## src/rtl/pc_unit.sv

```systemverilog
// Program counter with trap/mret, misaligned-redirect detection and an optional
// return-address stack (compiled in only when PC_UNIT_RAS_EN is defined).
module pc_unit #(
  parameter int              XLEN        = 32,
  parameter logic [XLEN-1:0] INITIAL_PC  = '0,
  parameter logic [XLEN-1:0] TRAP_VECTOR = 32'h0000_0010,
  parameter int              RAS_DEPTH   = 4
) (
  input  logic            clk,
  input  logic            reset,
  input  logic            stall,
  input  logic            count,
  input  logic            load,
  input  logic [XLEN-1:0] value,
  input  logic            trap,
  input  logic            mret,
  input  logic            push,
  input  logic            pop,
  output logic [XLEN-1:0] pc,
  output logic [XLEN-1:0] pc_inc,
  output logic [XLEN-1:0] epc,
  output logic            misaligned,
  output logic            ras_empty
);

  logic [XLEN-1:0] pc_q, pc_d;
  logic [XLEN-1:0] epc_q, epc_d;
  logic            misaligned_q, misaligned_d;
  logic            pop_hit;
  logic [XLEN-1:0] ras_top;

  assign pc_inc     = pc_q + XLEN'(4);
  assign pc         = pc_q;
  assign epc        = epc_q;
  assign misaligned = misaligned_q;

`ifdef PC_UNIT_RAS_EN
  localparam int PW = (RAS_DEPTH > 1) ? $clog2(RAS_DEPTH) : 1;
  localparam logic [PW:0] OCC_FULL = (PW+1)'(RAS_DEPTH);

  logic [PW-1:0]   wr_ptr_q, wr_ptr_d;
  logic [PW:0]     occ_q, occ_d;
  logic [PW-1:0]   top_idx;
  logic [XLEN-1:0] ras_mem_q [RAS_DEPTH];
  logic            ras_we;
  logic [PW-1:0]   ras_waddr;
  logic            accept;

  // Push/pop only take effect in cycles where nothing higher-priority owns the PC.
  assign accept    = !reset && !trap && !mret && !stall;
  assign top_idx   = wr_ptr_q - PW'(1);
  assign ras_empty = (occ_q == '0);
  assign pop_hit   = accept && pop && !ras_empty;
  assign ras_top   = ras_mem_q[top_idx];

  always_comb begin
    wr_ptr_d  = wr_ptr_q;
    occ_d     = occ_q;
    ras_we    = 1'b0;
    ras_waddr = wr_ptr_q;
    if (accept) begin
      if (push && pop_hit) begin
        ras_we    = 1'b1;
        ras_waddr = top_idx;
      end else if (push) begin
        // When full the write slot is the oldest entry, so it is overwritten in place.
        ras_we   = 1'b1;
        wr_ptr_d = wr_ptr_q + PW'(1);
        if (occ_q != OCC_FULL) occ_d = occ_q + (PW+1)'(1);
      end else if (pop_hit) begin
        wr_ptr_d = top_idx;
        occ_d    = occ_q - (PW+1)'(1);
      end
    end
  end

  always_ff @(posedge clk) begin
    if (reset) begin
      wr_ptr_q <= '0;
      occ_q    <= '0;
    end else begin
      wr_ptr_q <= wr_ptr_d;
      occ_q    <= occ_d;
    end
  end

  always_ff @(posedge clk) begin
    if (ras_we) ras_mem_q[ras_waddr] <= pc_inc;
  end
`else
  logic ras_unused;

  assign ras_unused = push;
  assign pop_hit    = 1'b0;
  assign ras_top    = '0;
  assign ras_empty  = 1'b1;
`endif

  always_comb begin
    pc_d         = pc_q;
    epc_d        = epc_q;
    misaligned_d = 1'b0;
    if (trap) begin
      pc_d  = TRAP_VECTOR;
      epc_d = pc_q;
    end else if (mret) begin
      pc_d = epc_q;
    end else if (stall) begin
      pc_d = pc_q;
    end else if (load) begin
      if (value[1:0] != 2'b00) begin
        pc_d         = TRAP_VECTOR;
        epc_d        = pc_q;
        misaligned_d = 1'b1;
      end else begin
        pc_d = value;
      end
    end else if (pop_hit) begin
      pc_d = ras_top;
    end else if (count || pop) begin
      // An empty-stack pop degrades to a plain sequential step.
      pc_d = pc_inc;
    end
  end

  always_ff @(posedge clk) begin
    if (reset) begin
      pc_q         <= INITIAL_PC;
      epc_q        <= '0;
      misaligned_q <= 1'b0;
    end else begin
      pc_q         <= pc_d;
      epc_q        <= epc_d;
      misaligned_q <= misaligned_d;
    end
  end

endmodule

```

## config.mk

```make
export PLATFORM = ihp-sg13g2
export DESIGN_NAME = pc_unit
export DESIGN_NICKNAME = d
export VERILOG_FILES = /design/src/rtl/pc_unit.sv
export SDC_FILE = /design/constraint.sdc
export NUM_CORES = 1
export LEC_CHECK = 0
export ABC_AREA = 1
export BUFFER_PORTS_ARGS = -buffer_cell sg13g2_buf_2
export CAP_MARGIN = 20
export CORE_UTILIZATION = 40
export CTS_CLUSTER_DIAMETER = 120
export DETAILED_ROUTE_END_ITERATION = 8
export GPL_TIMING_DRIVEN = 0
export PLACE_DENSITY = 0.68
export SETUP_SLACK_MARGIN = 0.4
export SLEW_MARGIN = 20
export SYNTH_ARGS = -nofsm -noshare
export SYNTH_HDL_FRONTEND = slang
export SYNTH_SLANG_ARGS = --single-unit
export TNS_END_PERCENT = 20
```

## constraint.sdc

```tcl
create_clock -name clk -period 3.05 [get_ports clk]
set_clock_uncertainty 0.2 [all_clocks]
set_input_delay 0.915 -clock clk [delete_from_list [all_inputs] [get_ports clk]]
set_output_delay 0.915 -clock clk [all_outputs]
set_load 0.01 [all_outputs]
```

== After elaboration in Yosys (flattened, before gate mapping) ==
Index checks and enable logic that the tools add are counted.

* Flip-flop bits (word level): 65
* Input port bits: 41

* Add/sub/neg operators: 1
* Eq/ne operators: 4
* Muxes and demuxes: 12
* Bitwise logic cells: 1
* Reduce and logical (&&, ||, !) cells: 11

{| class="wikitable"
|+ Operators with widths
! kind !! number
|-
| $mux 32 || 10
|-
| $add 32x3->32 const B || 1
|-
| $reduce_bool 2->1 || 3
|-
| $mux 5 || 1
|-
| $reduce_or 5->1 || 1
|-
| $ne 2x1->1 const B || 2
|-
| $reduce_and 2->1 || 2
|-
| $reduce_and 4->1 || 1
|-
| $reduce_bool 4->1 || 1
|-
| $ne 3x1->1 const B || 1
|-
| $reduce_bool 3->1 || 1
|-
| $ne 2x2->1 const B || 1
|-
| $reduce_or 2->1 || 1
|-
| $logic_or 1x1->1 || 1
|-
| $mux 1 || 1
|-
| $not 1->1 || 1
|}

== Depth between registers and ports, before layout ==
Gate-level depths: netlist of the first run.

* Depth after elaboration: 6
* Mapped depth: 17
* Mapped depth without buffers: 17

== Worst setup path after synthesis of the first run ==
Ideal clock, no wire load.

* Path type: register -> output
* Start point: register pc_q[2] (netlist: pc[2])
* End point: output port pc_inc[30]
* Data arrival time: 2268 ps
* Data required time: 1935 ps
* Setup slack: -333 ps
* Cell stages (with the launch flop): 13
* Path buffers: 0
* Path through: dfrbpq_1 > nand3_1 > nor3_2 > nand4_1 > nor3_2 > nand4_1 > nor3_2 > nand4_1 > nor3_2 > nand4_1 > nor3_2 > nand2_1 > xnor2_1

* Longest elaborated chain between the ends: 1

{| class="wikitable"
|+ Ends and longest elaborated chain
! what !! line !! text
|-
| from (decl) || 26 || <nowiki>logic [XLEN-1:0] pc_q, pc_d;</nowiki>
|-
| from (signal assigned) || 132 || <nowiki>pc_q <= pc_d;</nowiki>
|-
| $add 32x3->32 || 32 || <nowiki>assign pc_inc = pc_q + XLEN'(4);</nowiki>
|-
| to (decl) || 20 || <nowiki>output logic [XLEN-1:0] pc_inc,</nowiki>
|}

Every way passes these cells.

== Final worst setup path of the first run ==
* Start point: register pc_q[4] (netlist: pc[4])
* End point: output port pc_inc[9]

The elaborated chain is that of the path after synthesis.

==> results by stage, run 1 <==
Status:
- The flow ran to the end, but the final reports show violations.
- The checks that failed: max-fanout violations, negative setup slack.

Logic synthesis:
- For this run, the number of Yosys warnings is 1.
- The area fraction of the dominant cell type after synthesis is roughly half.
- Synthesis handed over a netlist of between 400 and 500 instances.
- The synthesized flop and latch total is 65.
- The synthesized design spends more area on one cell type than any other, namely sg13g2_dfrbpq_1.
- The share of the synthesized netlist area taken by xor and xnor gates is roughly 4.2%.
- The multiplexer share of the synthesized area is 0%.
- The netlist uses 21 different library cells.
- The post-synthesis simple-gate area fraction is 14.34%.
- For this run, the register share of the synthesized area comes to about half.
- The main combinational cell family by area after synthesis is compound AO/OA/AOI/OAI gates.
- The netlist area before placement is 0.006592 mm².
- In the post-synthesis netlist, the biggest area contributors are sg13g2_dfrbpq_1 (48%), sg13g2_a21oi_1 (12%), sg13g2_nand2_1 (7.8%).
- A synthesized cell averages 14.75 µm².
- The synthesized netlist devotes 24.52% of its cell area to compound gates.

Power and ir drop:
- The net switching power of the design is 441.1 µW.
- The leakage component of the power is between 400 and 500 nW.
- The design draws 2.147 mW.
- For this design the ratio of total power to cell area is around 220 mW/mm².
- IR analysis of the VDD net gives a maximum drop of 0.003954 V.
- The clock network accounts for 31.6% of the total power.
- The sequential cell fraction of total power is 57.1%.
- The switching share of total power is 20.54%.
- The internal power of the cells totals roughly 1.7 mW.
- Per report_power, the combinational group accounts for 11.2% of the total.

Critical path:
- The type of element launching the critical path is a flop.
- The worst flop-to-flop path startpoint is pc[4].
- The largest individual stage delay along the critical path comes from the cell sg13g2_dfrbpq_2.
- The number of cells on the worst reg-to-reg path is 39.
- The worst setup path is of the flop to primary output kind.
- The cell type with the highest occurrence count on the critical path is sg13g2_buf_1.
- Data on the critical path is required at its endpoint by 1.93 ns.
- On the worst path, the slowest cell contributes a delay of between 0.15 and 0.2 ns.
- The number of buffers and inverters on the critical path is 25.
- Across all register-to-register paths, the minimum setup slack is -0.76 ns.
- The largest fanout on the critical path is 2.
- The data arrival time at the worst-slack endpoint is 2.86 ns.
- The top cell family by delay on the critical path is buffers and inverters.
- STA classifies the critical path endpoint as a primary output.
- In this run the critical register-to-register path is captured at pc[29].

Timing:
- The upper clock frequency limit is 251.5 MHz.
- At the pin with the least slew margin, the transition time is 0.2594 ns.
- The relative slew slack is 89.65%.
- The part of the cycle the worst path needs is 130.4%.
- Setup slack on the critical path of the routed design comes to -0.9257 ns.
- The final count of pins violating max slew came to 0.
- The number of max-fanout violations in the final report is 1.
- Setup violations remaining at the end of the flow were counted as 23.
- The sum of negative setup slack is -12.37 ns.
- The hold violation count in the final report was 0.
- The worst path in the final design needs a cycle of 3.976 ns, including I/O delays and setup.
- Setup repair after global routing could not meet its margin everywhere.

Route:
- The total number of vias is 4563.
- The number of violations reported at the end of detailed-routing iteration 0 is 372.
- Before antenna repair, the detailed router went through 5 iterations.
- After detailed routing, the number of remaining DRC violations is 0.
- Dividing the detail-routed wire length by the instance count gives 26.84 µm.
- The via count normalized by instance count is about 5.6.
- The count of nets left with antenna violations once routing finished came out at 0.
- The final layout contains routed wiring with a total length of 21790 µm.

Die:
- The area of the die is ~0.027 mm².
- The number of I/O pins is 139.
- The total area inside the core boundary comes to between 0.015 and 0.02 mm².
- Once the floorplan was initialized, standard cells occupied 41.39% of the core.
- The die span in x is 163.4 µm.
- The number of rows created at floorplan is 33.
- The die span in y is between 150 and 200 µm.
- The design received a total of 0 well taps at floorplan.

Placement:
- The number of port buffers is 136.
- The detailed placer's ending HPWL is 15770 µm.
- The area after detailed placement is 0.008531 mm².
- Routability-driven placement finished with a final weighted congestion of ~0.52.

Clock network:
- The number of clock sinks is between 60 and 70.
- Counting the buffers created by CTS gives 17.
- The longest clock path from root to sink contains 2 buffers.
- The clock transition at the registers of the reported paths is 0.03 ns.
- The clock tree synthesis step divided the H-tree into 4 levels.
- Clock latency on the worst-skew pair, taken at its later pin, is 0.33 ns.
- TritonCTS built the clock tree.
- The tree is rooted in a sg13g2_buf_4.

Cells and area:
- The design area is 0.009957 mm².
- Cells with a size suffix above 1 make up a little over a quarter of the layout.
- The number of diodes added for antenna fixing is 0.
- The count of fill cells added during filler insertion is between 800 and 900.
- The number of nets in the layout is 840.
- The area overhead of the layout relative to synthesis is 51.06%.
- In the layout the commonest cells are sg13g2_buf_2 (162), sg13g2_buf_1 (128), sg13g2_a21oi_1 (88), sg13g2_tiehi (66), sg13g2_nand2_1 (63).
- The most common library cell in the layout ignoring fill and taps is sg13g2_buf_2.

Min path:
- The worst hold path belongs to the class flop to flop.
- The count of cells along the worst hold path is 2.
- The critical hold path startpoint is pc[0].
- The endpoint with the worst hold slack is epc[0].

GRT:
- The initial antenna violation count came to 0.
- The global-route usage over all layers is 10.82%.
- The via count of the first global-routing pass came to 4379.
- The first global-routing pass estimated about 32000 µm of wire.
- Entering global routing, the biggest net connects 17 pins.
- For this run the aggregate overflow at the end of global routing stands at 0.

Flow run:
- The max-capacitance violation count is 0.
state kept, by name, indices dropped and copies added (netlist names):
register	cells
epc	32
misaligned	1
pc	32
repair_timing:
action | 4_1_cts | 5_1_grt
gates cloned | 0 | 0
hold buffers | 0 | 0
endpoints found under the setup margin | 33 | 47
setup buffers | 87 | 14
gates resized for setup | 6 | 47
endpoints found under the hold margin | 0 | 0
pin swaps | 21 | 26
logic make-up (layout without fill, tap and decap cells):
group                  Yosys count  in the layout
other                            1             66
flip-flops                      65             65
AO/OA/AOI/OAI                  165            165
AND/OR/NAND/NOR                118            118
buffers and inverters           79            379
XOR/XNOR                        19             19
cells in the mapped netlist:
cell type / count
sg13g2_nor3_2: 5
sg13g2_inv_1: 44
sg13g2_nor3_1: 1
sg13g2_nand3_1: 4
sg13g2_buf_2: 2
sg13g2_nor2b_1: 2
sg13g2_nand4_1: 6
sg13g2_nand2b_1: 5
sg13g2_buf_8: 4
sg13g2_inv_2: 2
sg13g2_dfrbpq_1: 65
sg13g2_nand2_1: 71
sg13g2_xor2_1: 1
sg13g2_buf_1: 27
sg13g2_nor2_1: 24
sg13g2_a21oi_1: 90
sg13g2_tiehi: 1
sg13g2_o21ai_1: 51
sg13g2_a22oi_1: 3
sg13g2_a221oi_1: 21
sg13g2_xnor2_1: 18
tightest hold or removal path: cells and delay by family (launching register included):
family | cells | cell delay [ns]
DFF | 1 | 0.19
AOI/OAI and AO/OA | 1 | 0.05
buffers and inverters | 1 | 0.04
area by class of cell:
| type | instances | area, µm² | share of cell area (%) |
|---|---|---|---|
| clock inverters | 15 | 81.65 | 0.8200 |
| tie cells | 66 | 479.0 | 4.810 |
| repair buffers | 268 | 2341 | 23.51 |
| flip-flops and latches | 65 | 3190 | 32.03 |
| multi-input cells | 302 | 2903 | 29.15 |
| inverters | 46 | 263.1 | 2.642 |
| plain buffers | 33 | 308.4 | 3.098 |
| clock buffers | 17 | 391.9 | 3.936 |
worst max-delay path by stage:
stage | startpoint | end | slack, ns | depth (start not counted)
floorplan | pc[3] | pc_inc[30] | -0.30 | 12
global placement | pc[2] | pc_inc[30] | -1.01 | 13
detailed placement | pc[2] | pc_inc[30] | -1.08 | 13
CTS | pc[4] | pc_inc[29] | -0.66 | 17
global route | pc[4] | pc_inc[6] | -1.02 | 33
finish | pc[4] | pc_inc[9] | -0.93 | 30
stage by stage:
stage	std cells	util (%)	hold WS, ns	worst slack, ns
floorplan	512	-	0.1025	-0.2965
global placement	648	52.15	0.1032	-1.006
detailed placement	679	53.57	0.1080	-1.076
CTS	798	60.70	0.1187	-0.6627
global route	812	62.52	0.1558	-1.022
finish	812	62.52	0.1153	-0.9257
metal layers:
layer / part of all wire (%) / routed length, µm / track usage (%)
Metal2: 50 / 10980 / 28.23
Metal3: 41 / 8960 / 15.80
Metal5: 0.018 / 4 / 0
Metal4: 8.5 / 1843 / 0.7041
power groups by stage:
stage | Clock (mW) | Combinational [mW] | Sequential [mW]
final | 0.679 | 0.241 | 1.23
after global placement | 0 | 0.209 | 1.24
after global routing | 0.726 | 0.265 | 1.23
after CTS | 0.683 | 0.233 | 1.23
after floorplan | 0 | 0.105 | 1.24
after detailed placement | 0 | 0.225 | 1.24
(Power assumes the default switching activity.)
==> run 2: changes to the inputs <==
- SETUP_SLACK_MARGIN: 0.4 -> 0.5
==> run 2 against run 1 <==
Clock power is essentially flat. Via count decreased by 2.6%. Core utilization is 1.4 points lower. The flow still finishes with violations (max-fanout violations, negative setup slack).
==> results by stage, run 2 (same netlist as run 1, synthesis figures left out) <==
Status:
- Result of the run: complete, but fails checks (unchanged).
- Violated checks: max-fanout violations, negative setup slack (unchanged).

Critical path:
- The number of cells on the worst reg-to-reg path came to 48 (was 39).
- The number of buffers and inverters on the critical path is 32 (was 25).
- The category of the most critical setup path is flop to primary output (unchanged).
- The capturing point of the worst reg2reg path is pc[5] (was pc[29]).
- The data arrival time at the worst-slack endpoint is 2.87 ns (was 2.86 ns).
- The largest fanout on the critical path was 3 (was 2).
- The highest-delay cell along the critical path is sg13g2_dfrbpq_2 (unchanged).
- The critical path capture point type was a primary output (unchanged).
- The required time of the worst setup path came to 1.93 ns (about the same).
- The slack of the worst reg-to-reg path is -0.91 ns (was -0.76 ns).
- The top cell family by delay on the critical path is buffers and inverters (unchanged).
- The type of element launching the critical path was a flop (unchanged).
- The worst flop-to-flop path startpoint is pc[3] (was pc[4]).
- The endpoint of the most critical setup path is pc_inc[4] (was pc_inc[9]).
- The peak per-stage delay on the critical path is 0.19 ns (about the same).
- The cell count along the critical path is 34 (was 30).
- The startpoint of the most critical setup path is pc[3] (was pc[4]).
- The cell type with the highest occurrence count on the critical path is sg13g2_buf_1 (unchanged).

Power and ir drop:
- The maximum ir drop on the vdd rail came to 0.003161 V (was 0.003954 V).
- The areal power density over the cells came to 220.3 mW/mm² (was 215.7 mW/mm²).
- The leakage component of the power is 438.5 nW (was 437.3 nW).

Clock network:
- The clock insertion delay at the later pin of the skew report is 0.33 ns (about the same).
- The clock transition at the registers of the reported paths is 0.03 ns (about the same).
- The CTS tree is done (unchanged).
- The maximum root-to-sink buffer count was 2 (unchanged).
- The deepest level of the CTS H-tree is 4 (unchanged).
- The number of clock sinks is 65 (unchanged).
- The number of buffers inserted during clock tree synthesis is 17 (unchanged).
- The buffer cell driving the clock tree root was sg13g2_buf_4 (unchanged).
- The quantity of hold-fixing buffers added after cts came to 0 (unchanged).

Route:
- The total number of vias was 4443 (was 4563).
- The number of detailed-routing iterations run before antenna repair was 5 (unchanged).
- The sum of Metal3 wire segment lengths after detailed routing came to 8786 µm (was 8960 µm).
- The number of violations reported at the end of detailed-routing iteration 0 is 345 (was 372).
- The via count normalized by instance count is 5.575 (was 5.619).
- The wire length on Metal4 was 1417 µm (was 1843 µm).
- The total routed wire length on the Metal2 layer is 11090 µm (was 10980 µm).
- The final routed DRC violation total was 0 (unchanged).
- The final wirelength came to 21310 µm (was 21790 µm).
- The final routed wire length divided by cell count is 26.74 µm (was 26.84 µm).
- The remaining antenna violation count is 0 (unchanged).

Timing:
- The slew at the pin closest to its max-slew limit is 0.2578 ns (was 0.2594 ns).
- The minimum setup slack in the final design was -0.9390 ns (was -0.9257 ns).
- The hold violation count in the final report came to 0 (unchanged).
- The part of the cycle the worst path needs is 130.8% (was 130.4%).
- The relative slew slack is 89.72% (was 89.65%).
- The sum of negative setup slack is -11.74 ns (was -12.37 ns).
- The number of max-fanout violations in the final report is 1 (unchanged).
- The final count of pins violating max slew is 0 (unchanged).
- The upper clock frequency limit is 250.7 MHz (was 251.5 MHz).
- Unrepaired setup endpoints after global routing: yes (unchanged).
- The final critical-path required period came to 3.989 ns (was 3.976 ns).
- The final count of negative-setup-slack endpoints is 19 (was 23).

GRT:
- The total congestion overflow came to 0 (unchanged).
- The initial antenna violation count was 0 (unchanged).
- The global-route wire length before repair is 30820 µm (was 31670 µm).
- The Metal3 capacity usage during global routing is 15.56% (was 15.80%).
- The routing layer with the top usage in global route was Metal2 (unchanged).
- The global-route usage over all layers is 10.49% (was 10.82%).
- The Metal4 track demand over resource in global routing is 0.4465% (was 0.7041%).
- The pin count of the biggest net entering global routing was 17 (unchanged).
- The Metal2 track demand over resource in global routing was 27.29% (was 28.23%).
- The via count of the first global-routing pass was 4214 (was 4379).

Min path:
- The worst hold path class was flop to flop (unchanged).

Placement:
- The number of port buffers is 136 (unchanged).
- The detailed placer's ending HPWL is 16030 µm (was 15770 µm).
- The number of placed cells counting well taps is 679 (unchanged).
- The final weighted congestion in routability-driven placement is 0.5212 (was 0.5179).
- The area after detailed placement is 0.008531 mm² (unchanged).

Cells and area:
- The area overhead of the layout relative to synthesis came to 47.65% (was 51.06%).
- Most frequent cells in the layout: sg13g2_buf_2 (151), sg13g2_buf_1 (129), sg13g2_a21oi_1 (87), sg13g2_nand2_1 (69), sg13g2_tiehi (66) (was sg13g2_buf_2 (162), sg13g2_buf_1 (128), sg13g2_a21oi_1 (88), sg13g2_tiehi (66), sg13g2_nand2_1 (63)).
- The utilization after layout came to 61.11% (was 62.52%).
- The count of fill cells added during filler insertion came to 876 (was 835).
- The number of diodes added for antenna fixing is 0 (unchanged).
- The share of post-route cells with drive strength above 1 was 25.09% (was 27.09%).
- The number of nets in the layout came to 825 (was 840).
- The number of non-filler instances in the completed layout came to 797 (was 812).
- The most common library cell in the layout ignoring fill and taps is sg13g2_buf_2 (unchanged).
- The design area is 0.009732 mm² (was 0.009957 mm²).

Die:
- The die span in x is 163.4 µm (unchanged).
- The number of I/O pins was 139 (unchanged).
- The area of the die is 0.02669 mm² (unchanged).
- The area of the placeable core was 0.01593 mm² (unchanged).
- The starting utilization of the core area was 41.39% (unchanged).
- The number of rows created at floorplan is 33 (unchanged).
- The die span in y came to 163.4 µm (unchanged).
- The number of tapcells came to 0 (unchanged).

Flow run:
- The max-capacitance violation count is 0 (unchanged).
run 2: cell types whose count changed in the layout (fill, tap and decap cells not counted), moves of 2 or more:
cell	before	now
sg13g2_buf_2	162	151
sg13g2_buf_8	26	21
sg13g2_nand2_1	63	69
sg13g2_nand2_2	8	2
sg13g2_nor2_1	18	16
sg13g2_nor2_2	6	8
run 2: routing by layer:
| layer | share of wire (%) | vias up |
|---|---|---|
| Metal2 | 52 | 2021 |
| Metal1 | - | 2201 |
| Metal4 | 6.6 | 2 |
| Metal3 | 41 | 219 |
| Metal5 | 0.075 | - |
run 2: area by class of cell:
type	count	area, µm²	area share, %
Clock inverter	15	81.65	0.8389
Clock buffer	17	391.9	4.027
Timing Repair Buffer	253	2130	21.89
Inverter	46	257.6	2.647
Buffer	33	308.4	3.169
Sequential cell	65	3190	32.77
Multi-Input combinational cell	302	2894	29.74
Tie cell	66	479.0	4.922
run 2: per-stage QoR:
step           hold slack [ns]  power, mW  worst slack, ns
2_1_floorplan           0.1025      1.346          -0.2965
3_3_place_gp            0.1042      1.446           -1.005
3_5_place_dp            0.1146      1.464           -1.024
4_1_cts                 0.1252      2.141          -0.6948
5_1_grt                 0.1479      2.221           -1.109
6_report                0.1168      2.144          -0.9390
run 2: worst min path at each step:
| stage | start | slack, ns | endpoint | cells past startpoint |
|---|---|---|---|---|
| 2_1_floorplan | pc[4] | 0.10 | epc[4] | 2 |
| 3_3_place_gp | pc[0] | 0.10 | epc[0] | 2 |
| 3_5_place_dp | epc[1] | 0.11 | pc[1] | 2 |
| 4_1_cts | epc[1] | 0.13 | pc[1] | 2 |
| 5_1_grt | pc[0] | 0.15 | epc[0] | 2 |
| 6_report | pc[0] | 0.12 | epc[0] | 2 |
run 2: power by group:
| part | switching, mW | internal, mW |
|---|---|---|
| registers | 0.0240 | 1.20 |
| clock network | 0.267 | 0.410 |
| logic | 0.147 | 0.0936 |
run 2: timing repair:
item                                    in CTS  in global routing
gates resized for setup                     13                 15
endpoints found under the setup margin      34                 69
setup buffers                               63                 23
pin swaps                                   28                 17
run 2: worst register-to-register path: cells and delay by family (launching register included):
kind	cells	stage delay, ns
buffers and inverters	44	3.05
AO/OA/AOI/OAI	1	0.12
AND/OR/NAND/NOR	2	0.18
flip-flops	1	0.19
XOR/XNOR	1	0.10
==> run 3: changes to the inputs <==
- ABC_AREA: 1 -> default
- PLACE_DENSITY: 0.68 -> 0.66
==> run 3 against run 2 <==
The flow finishes with violations (max-fanout violations). Worst hold slack improved by 0.0016 ns. Wire length rose by 30%. Highest routed layer unchanged. Largest power group unchanged. Global-route usage rose by 1.0 points. Via count rose by 24%. Critical path depth fell by 7.
==> results by stage, run 3 <==
GRT:
- The initial antenna violation count was 0 (unchanged).
- The via count of the first global-routing pass is 5342 (was 4214).
- The Metal2 track demand over resource in global routing is 27.75% (was 27.29%).
- The pin count of the biggest net entering global routing was 17 (unchanged).
- The global-route wire length before repair was 39890 µm (was 30820 µm).
- The Metal3 capacity usage during global routing came to 18.17% (was 15.56%).
- The global-route usage over all layers came to 11.53% (was 10.49%).
- The Metal4 track demand over resource in global routing is 1.287% (was 0.4465%).
- The total congestion overflow came to 0 (unchanged).
- The routing layer with the top usage in global route is Metal2 (unchanged).

Critical path:
- The startpoint of the most critical setup path is pc[21] (was pc[3]).
- The data arrival time at the worst-slack endpoint is 2.79 ns (was 2.87 ns).
- The largest fanout on the critical path is 5 (was 3).
- The slack of the worst reg-to-reg path was 0.24 ns (was -0.91 ns).
- The category of the most critical setup path is flop to flop (was flop to primary output).
- The worst flop-to-flop path startpoint is pc[21] (was pc[3]).
- The type of element launching the critical path is a flop (unchanged).
- The critical path capture point type is a flop (was primary output).
- The required time of the worst setup path is 3.03 ns (was 1.93 ns).

Timing:
- The worst hold margin was 0.1184 ns (was 0.1168 ns).
- The upper clock frequency limit is 356.1 MHz (was 250.7 MHz).
- The hold violation count in the final report is 0 (unchanged).
- The final critical-path required period came to 2.808 ns (was 3.989 ns).
- The final count of negative-setup-slack endpoints is 0 (was 19).
- The number of max-fanout violations in the final report was 1 (unchanged).
- The part of the cycle the worst path needs came to 92.08% (was 130.8%).
- The minimum setup slack in the final design was 0.2417 ns (was -0.9390 ns).
- The relative slew slack is 83.28% (was 89.72%).
- The final count of pins violating max slew is 0 (unchanged).
- The sum of negative setup slack is 0 ns (was -11.74 ns).
- The slew at the pin closest to its max-slew limit is 0.4192 ns (was 0.2578 ns).
- Unrepaired setup endpoints after global routing: yes (unchanged).

Status:
- Violated checks: max-fanout violations (was max-fanout violations, negative setup slack).
- Result of the run: complete, but fails checks (unchanged).

Logic synthesis:
- The netlist area before placement is 0.008263 mm² (was 0.006592 mm²).
- The cell accounting for the most synthesized area is sg13g2_dfrbpq_1 (unchanged).
- The sequential element share of the synthesized area is 38.54% (was 48.31%).
- The area fraction of the dominant cell type after synthesis is 38.54% (was 48.31%).
- The count of mapped cells out of synthesis came to 572 (was 447).
- Area contributors post-synth: sg13g2_dfrbpq_1 (39%), sg13g2_nand2_1 (7.8%), sg13g2_a21oi_1 (5.9%) (was sg13g2_dfrbpq_1 (48%), sg13g2_a21oi_1 (12%), sg13g2_nand2_1 (7.8%)).
- Most common library cells after synthesis: sg13g2_nand2_1 (89), sg13g2_dfrbpq_1 (65), sg13g2_a21oi_1 (54) (was sg13g2_a21oi_1 (90), sg13g2_nand2_1 (71), sg13g2_dfrbpq_1 (65)).
- The number of warnings printed during yosys synthesis is 1 (unchanged).
- The most numerous cell in the Yosys netlist is sg13g2_nand2_1 (was sg13g2_a21oi_1).
- The average cell area after synthesis was 14.45 µm² (was 14.75 µm²).
- The main flop type after synthesis is sg13g2_dfrbpq_1 (unchanged).
- The distinct cell type count of the synthesized netlist was 33 (was 21).
- The synthesized flop and latch total is 65 (unchanged).

Route:
- The remaining antenna violation count came to 0 (unchanged).
- The number of violations reported at the end of detailed-routing iteration 0 is 516 (was 345).
- The total number of vias is 5514 (was 4443).
- The final routed DRC violation total is 0 (unchanged).
- The final routed wire length divided by cell count is 29.80 µm (was 26.74 µm).
- The via count normalized by instance count is 5.948 (was 5.575).
- The final wirelength was 27620 µm (was 21310 µm).
- The number of detailed-routing iterations run before antenna repair is 5 (unchanged).

Cells and area:
- The most common library cell in the layout ignoring fill and taps is sg13g2_buf_2 (unchanged).
- The count of fill cells added during filler insertion is 1120 (was 876).
- The utilization after layout is 59.92% (was 61.11%).
- The area overhead of the layout relative to synthesis is 45.08% (was 47.65%).
- Most frequent cells in the layout: sg13g2_buf_2 (158), sg13g2_buf_1 (141), sg13g2_nand2_1 (89), sg13g2_tiehi (66) (was sg13g2_buf_2 (151), sg13g2_buf_1 (129), sg13g2_a21oi_1 (87), sg13g2_nand2_1 (69), sg13g2_tiehi (66)).
- The area taken by multi-input logic gates is 0.004249 mm² (was 0.002894 mm²).
- The share of post-route cells with drive strength above 1 is 25.03% (was 25.09%).
- The number of nets in the layout is 955 (was 825).
- The number of diodes added for antenna fixing is 0 (unchanged).
- The area occupied by registers is 0.003206 mm² (was 0.003190 mm²).

Power and ir drop:
- The areal power density over the cells is 212.6 mW/mm² (was 220.3 mW/mm²).
- The net switching power of the design is 487.0 µW (was 437.8 µW).
- The leakage component of the power is 579.8 nW (was 438.5 nW).
- The sequential cell fraction of total power is 46.5% (was 57.2%).
- The switching share of total power came to 19.11% (was 20.42%).
- The share of total power in the clock network is 44.7% (was 31.6%).
- The internal power summed over all cells is 2.060 mW (was 1.706 mW).
- The maximum ir drop on the vdd rail is 0.002274 V (was 0.003161 V).
- The part of the power in combinational logic is 8.9% (was 11.2%).

Die:
- The die span in x is 178.7 µm (was 163.4 µm).
- The number of tapcells was 0 (unchanged).
- The die span in y was 178.7 µm (was 163.4 µm).
- The starting utilization of the core area is 41.30% (was 41.39%).
- The number of rows created at floorplan is 37 (was 33).
- The area of the placeable core came to 0.02001 mm² (was 0.01593 mm²).
- The number of I/O pins is 139 (unchanged).
- The area of the die is 0.03194 mm² (was 0.02669 mm²).

Clock network:
- The CTS tree is done (unchanged).
- The buffer cell driving the clock tree root is sg13g2_buf_8 (was sg13g2_buf_4).
- The clock insertion delay at the later pin of the skew report is 0.30 ns (was 0.33 ns).
- The maximum root-to-sink buffer count came to 2 (unchanged).
- The clock transition at the registers of the reported paths is 0.03 ns (about the same).
- The quantity of hold-fixing buffers added after cts is 0 (unchanged).
- The number of buffers inserted during clock tree synthesis is 17 (unchanged).
- The number of clock sinks is 65 (unchanged).
- The deepest level of the CTS H-tree is 4 (unchanged).

Placement:
- The detailed placer's ending HPWL is 20760 µm (was 16030 µm).
- The final weighted congestion in routability-driven placement came to 0.5341 (was 0.5212).
- The worst slack at placement is 0.3409 ns (was -1.024 ns).
- The number of port buffers is 133 (was 136).

Flow run:
- The max-capacitance violation count is 0 (unchanged).

Min path:
- The critical hold path startpoint is epc[6] (was pc[0]).
- The worst hold path class is flop to flop (unchanged).
-- run 3: cell count changes after synthesis, sizes merged, moves of 18 or more --
cell,change
nand2,+18
o21ai,-26
a21oi,-36
buf,+39
a21o,+18
inv,-28
a22oi,+18
-- run 3: final cells by class --
cell class | count | area share [%]
buffer | 72 | 7.416
clock buffer | 17 | 6.251
clock inverter | 15 | 0.6811
inverter | 18 | 0.8173
multi-input combinational | 416 | 35.45
sequential | 65 | 26.74
tie | 66 | 3.996
timing repair buffer | 258 | 18.65
-- run 3: cells by family (layout without fill, tap and decap cells) --
family	count (synthesis)	in the layout	share of synthesized area, %
compound gates	133	133	16.83
xor+xnor	28	28	4.919
buf+inv	90	380	10.89
flops	65	65	38.54
mux	12	12	2.635
other cells	1	66	0.08784
simple gates	243	243	26.09
-- run 3: repair_timing --
| action | 4_1_cts | 5_1_grt |
|---|---|---|
| setup buffers | 68 | 18 |
| resized for setup | 49 | 14 |
| setup endpoints to repair | 22 | 25 |
| pin swaps | 22 | 14 |
-- run 3: per-stage QoR --
step	instance area, µm²	power (mW)	cells
4_1_cts	11810	2.553	909
2_1_floorplan	8735	1.305	637
3_5_place_dp	10220	1.403	809
3_3_place_gp	9941	1.385	770
6_report	11990	2.548	927
5_1_grt	11990	2.621	927
-- run 3: worst paths after layout --
kind / cells after the start / end
worst max-delay path: 27 / pc[28]
worst max register to register: 27 / pc[28]
worst min-delay path: 2 / epc[6]
worst min register to register: 2 / epc[6]
-- run 3: per-layer routing --
| layer | routed length, µm | vias to the layer above |
|---|---|---|
| Metal5 | 18 | - |
| Metal2 | 12970 | 2530 |
| Metal4 | 2332 | 2 |
| Metal3 | 12300 | 322 |
| Metal1 | - | 2660 |
-- run 3: critical path, stage by stage (launching register included) --
cell	delay (ns)
sg13g2_dfrbpq_2	0.19
sg13g2_buf_8	0.07
sg13g2_nand4_1	0.17
sg13g2_nor4_2	0.22
sg13g2_buf_8	0.13
sg13g2_nand4_1	0.09
sg13g2_buf_2	0.11
sg13g2_buf_2	0.08
sg13g2_buf_2	0.07
sg13g2_buf_1	0.06
sg13g2_buf_2	0.08
sg13g2_buf_1	0.06
sg13g2_buf_1	0.06
sg13g2_buf_1	0.06
sg13g2_buf_1	0.07
sg13g2_buf_1	0.07
sg13g2_buf_1	0.07
sg13g2_buf_1	0.07
sg13g2_buf_1	0.06
sg13g2_buf_2	0.07
sg13g2_buf_1	0.06
sg13g2_buf_1	0.07
sg13g2_buf_1	0.07
sg13g2_buf_2	0.08
sg13g2_buf_1	0.06
sg13g2_buf_2	0.07
sg13g2_mux2_1	0.13
sg13g2_a21o_1	0.10
-- run 3: power by group through the flow --
stage	combinational, mW	sequential, mW	clock, mW
2_1_floorplan	0.112	1.19	0
3_3_place_gp	0.193	1.19	0
3_5_place_dp	0.211	1.19	0
4_1_cts	0.218	1.18	1.15
5_1_grt	0.244	1.18	1.19
6_report	0.226	1.18	1.14
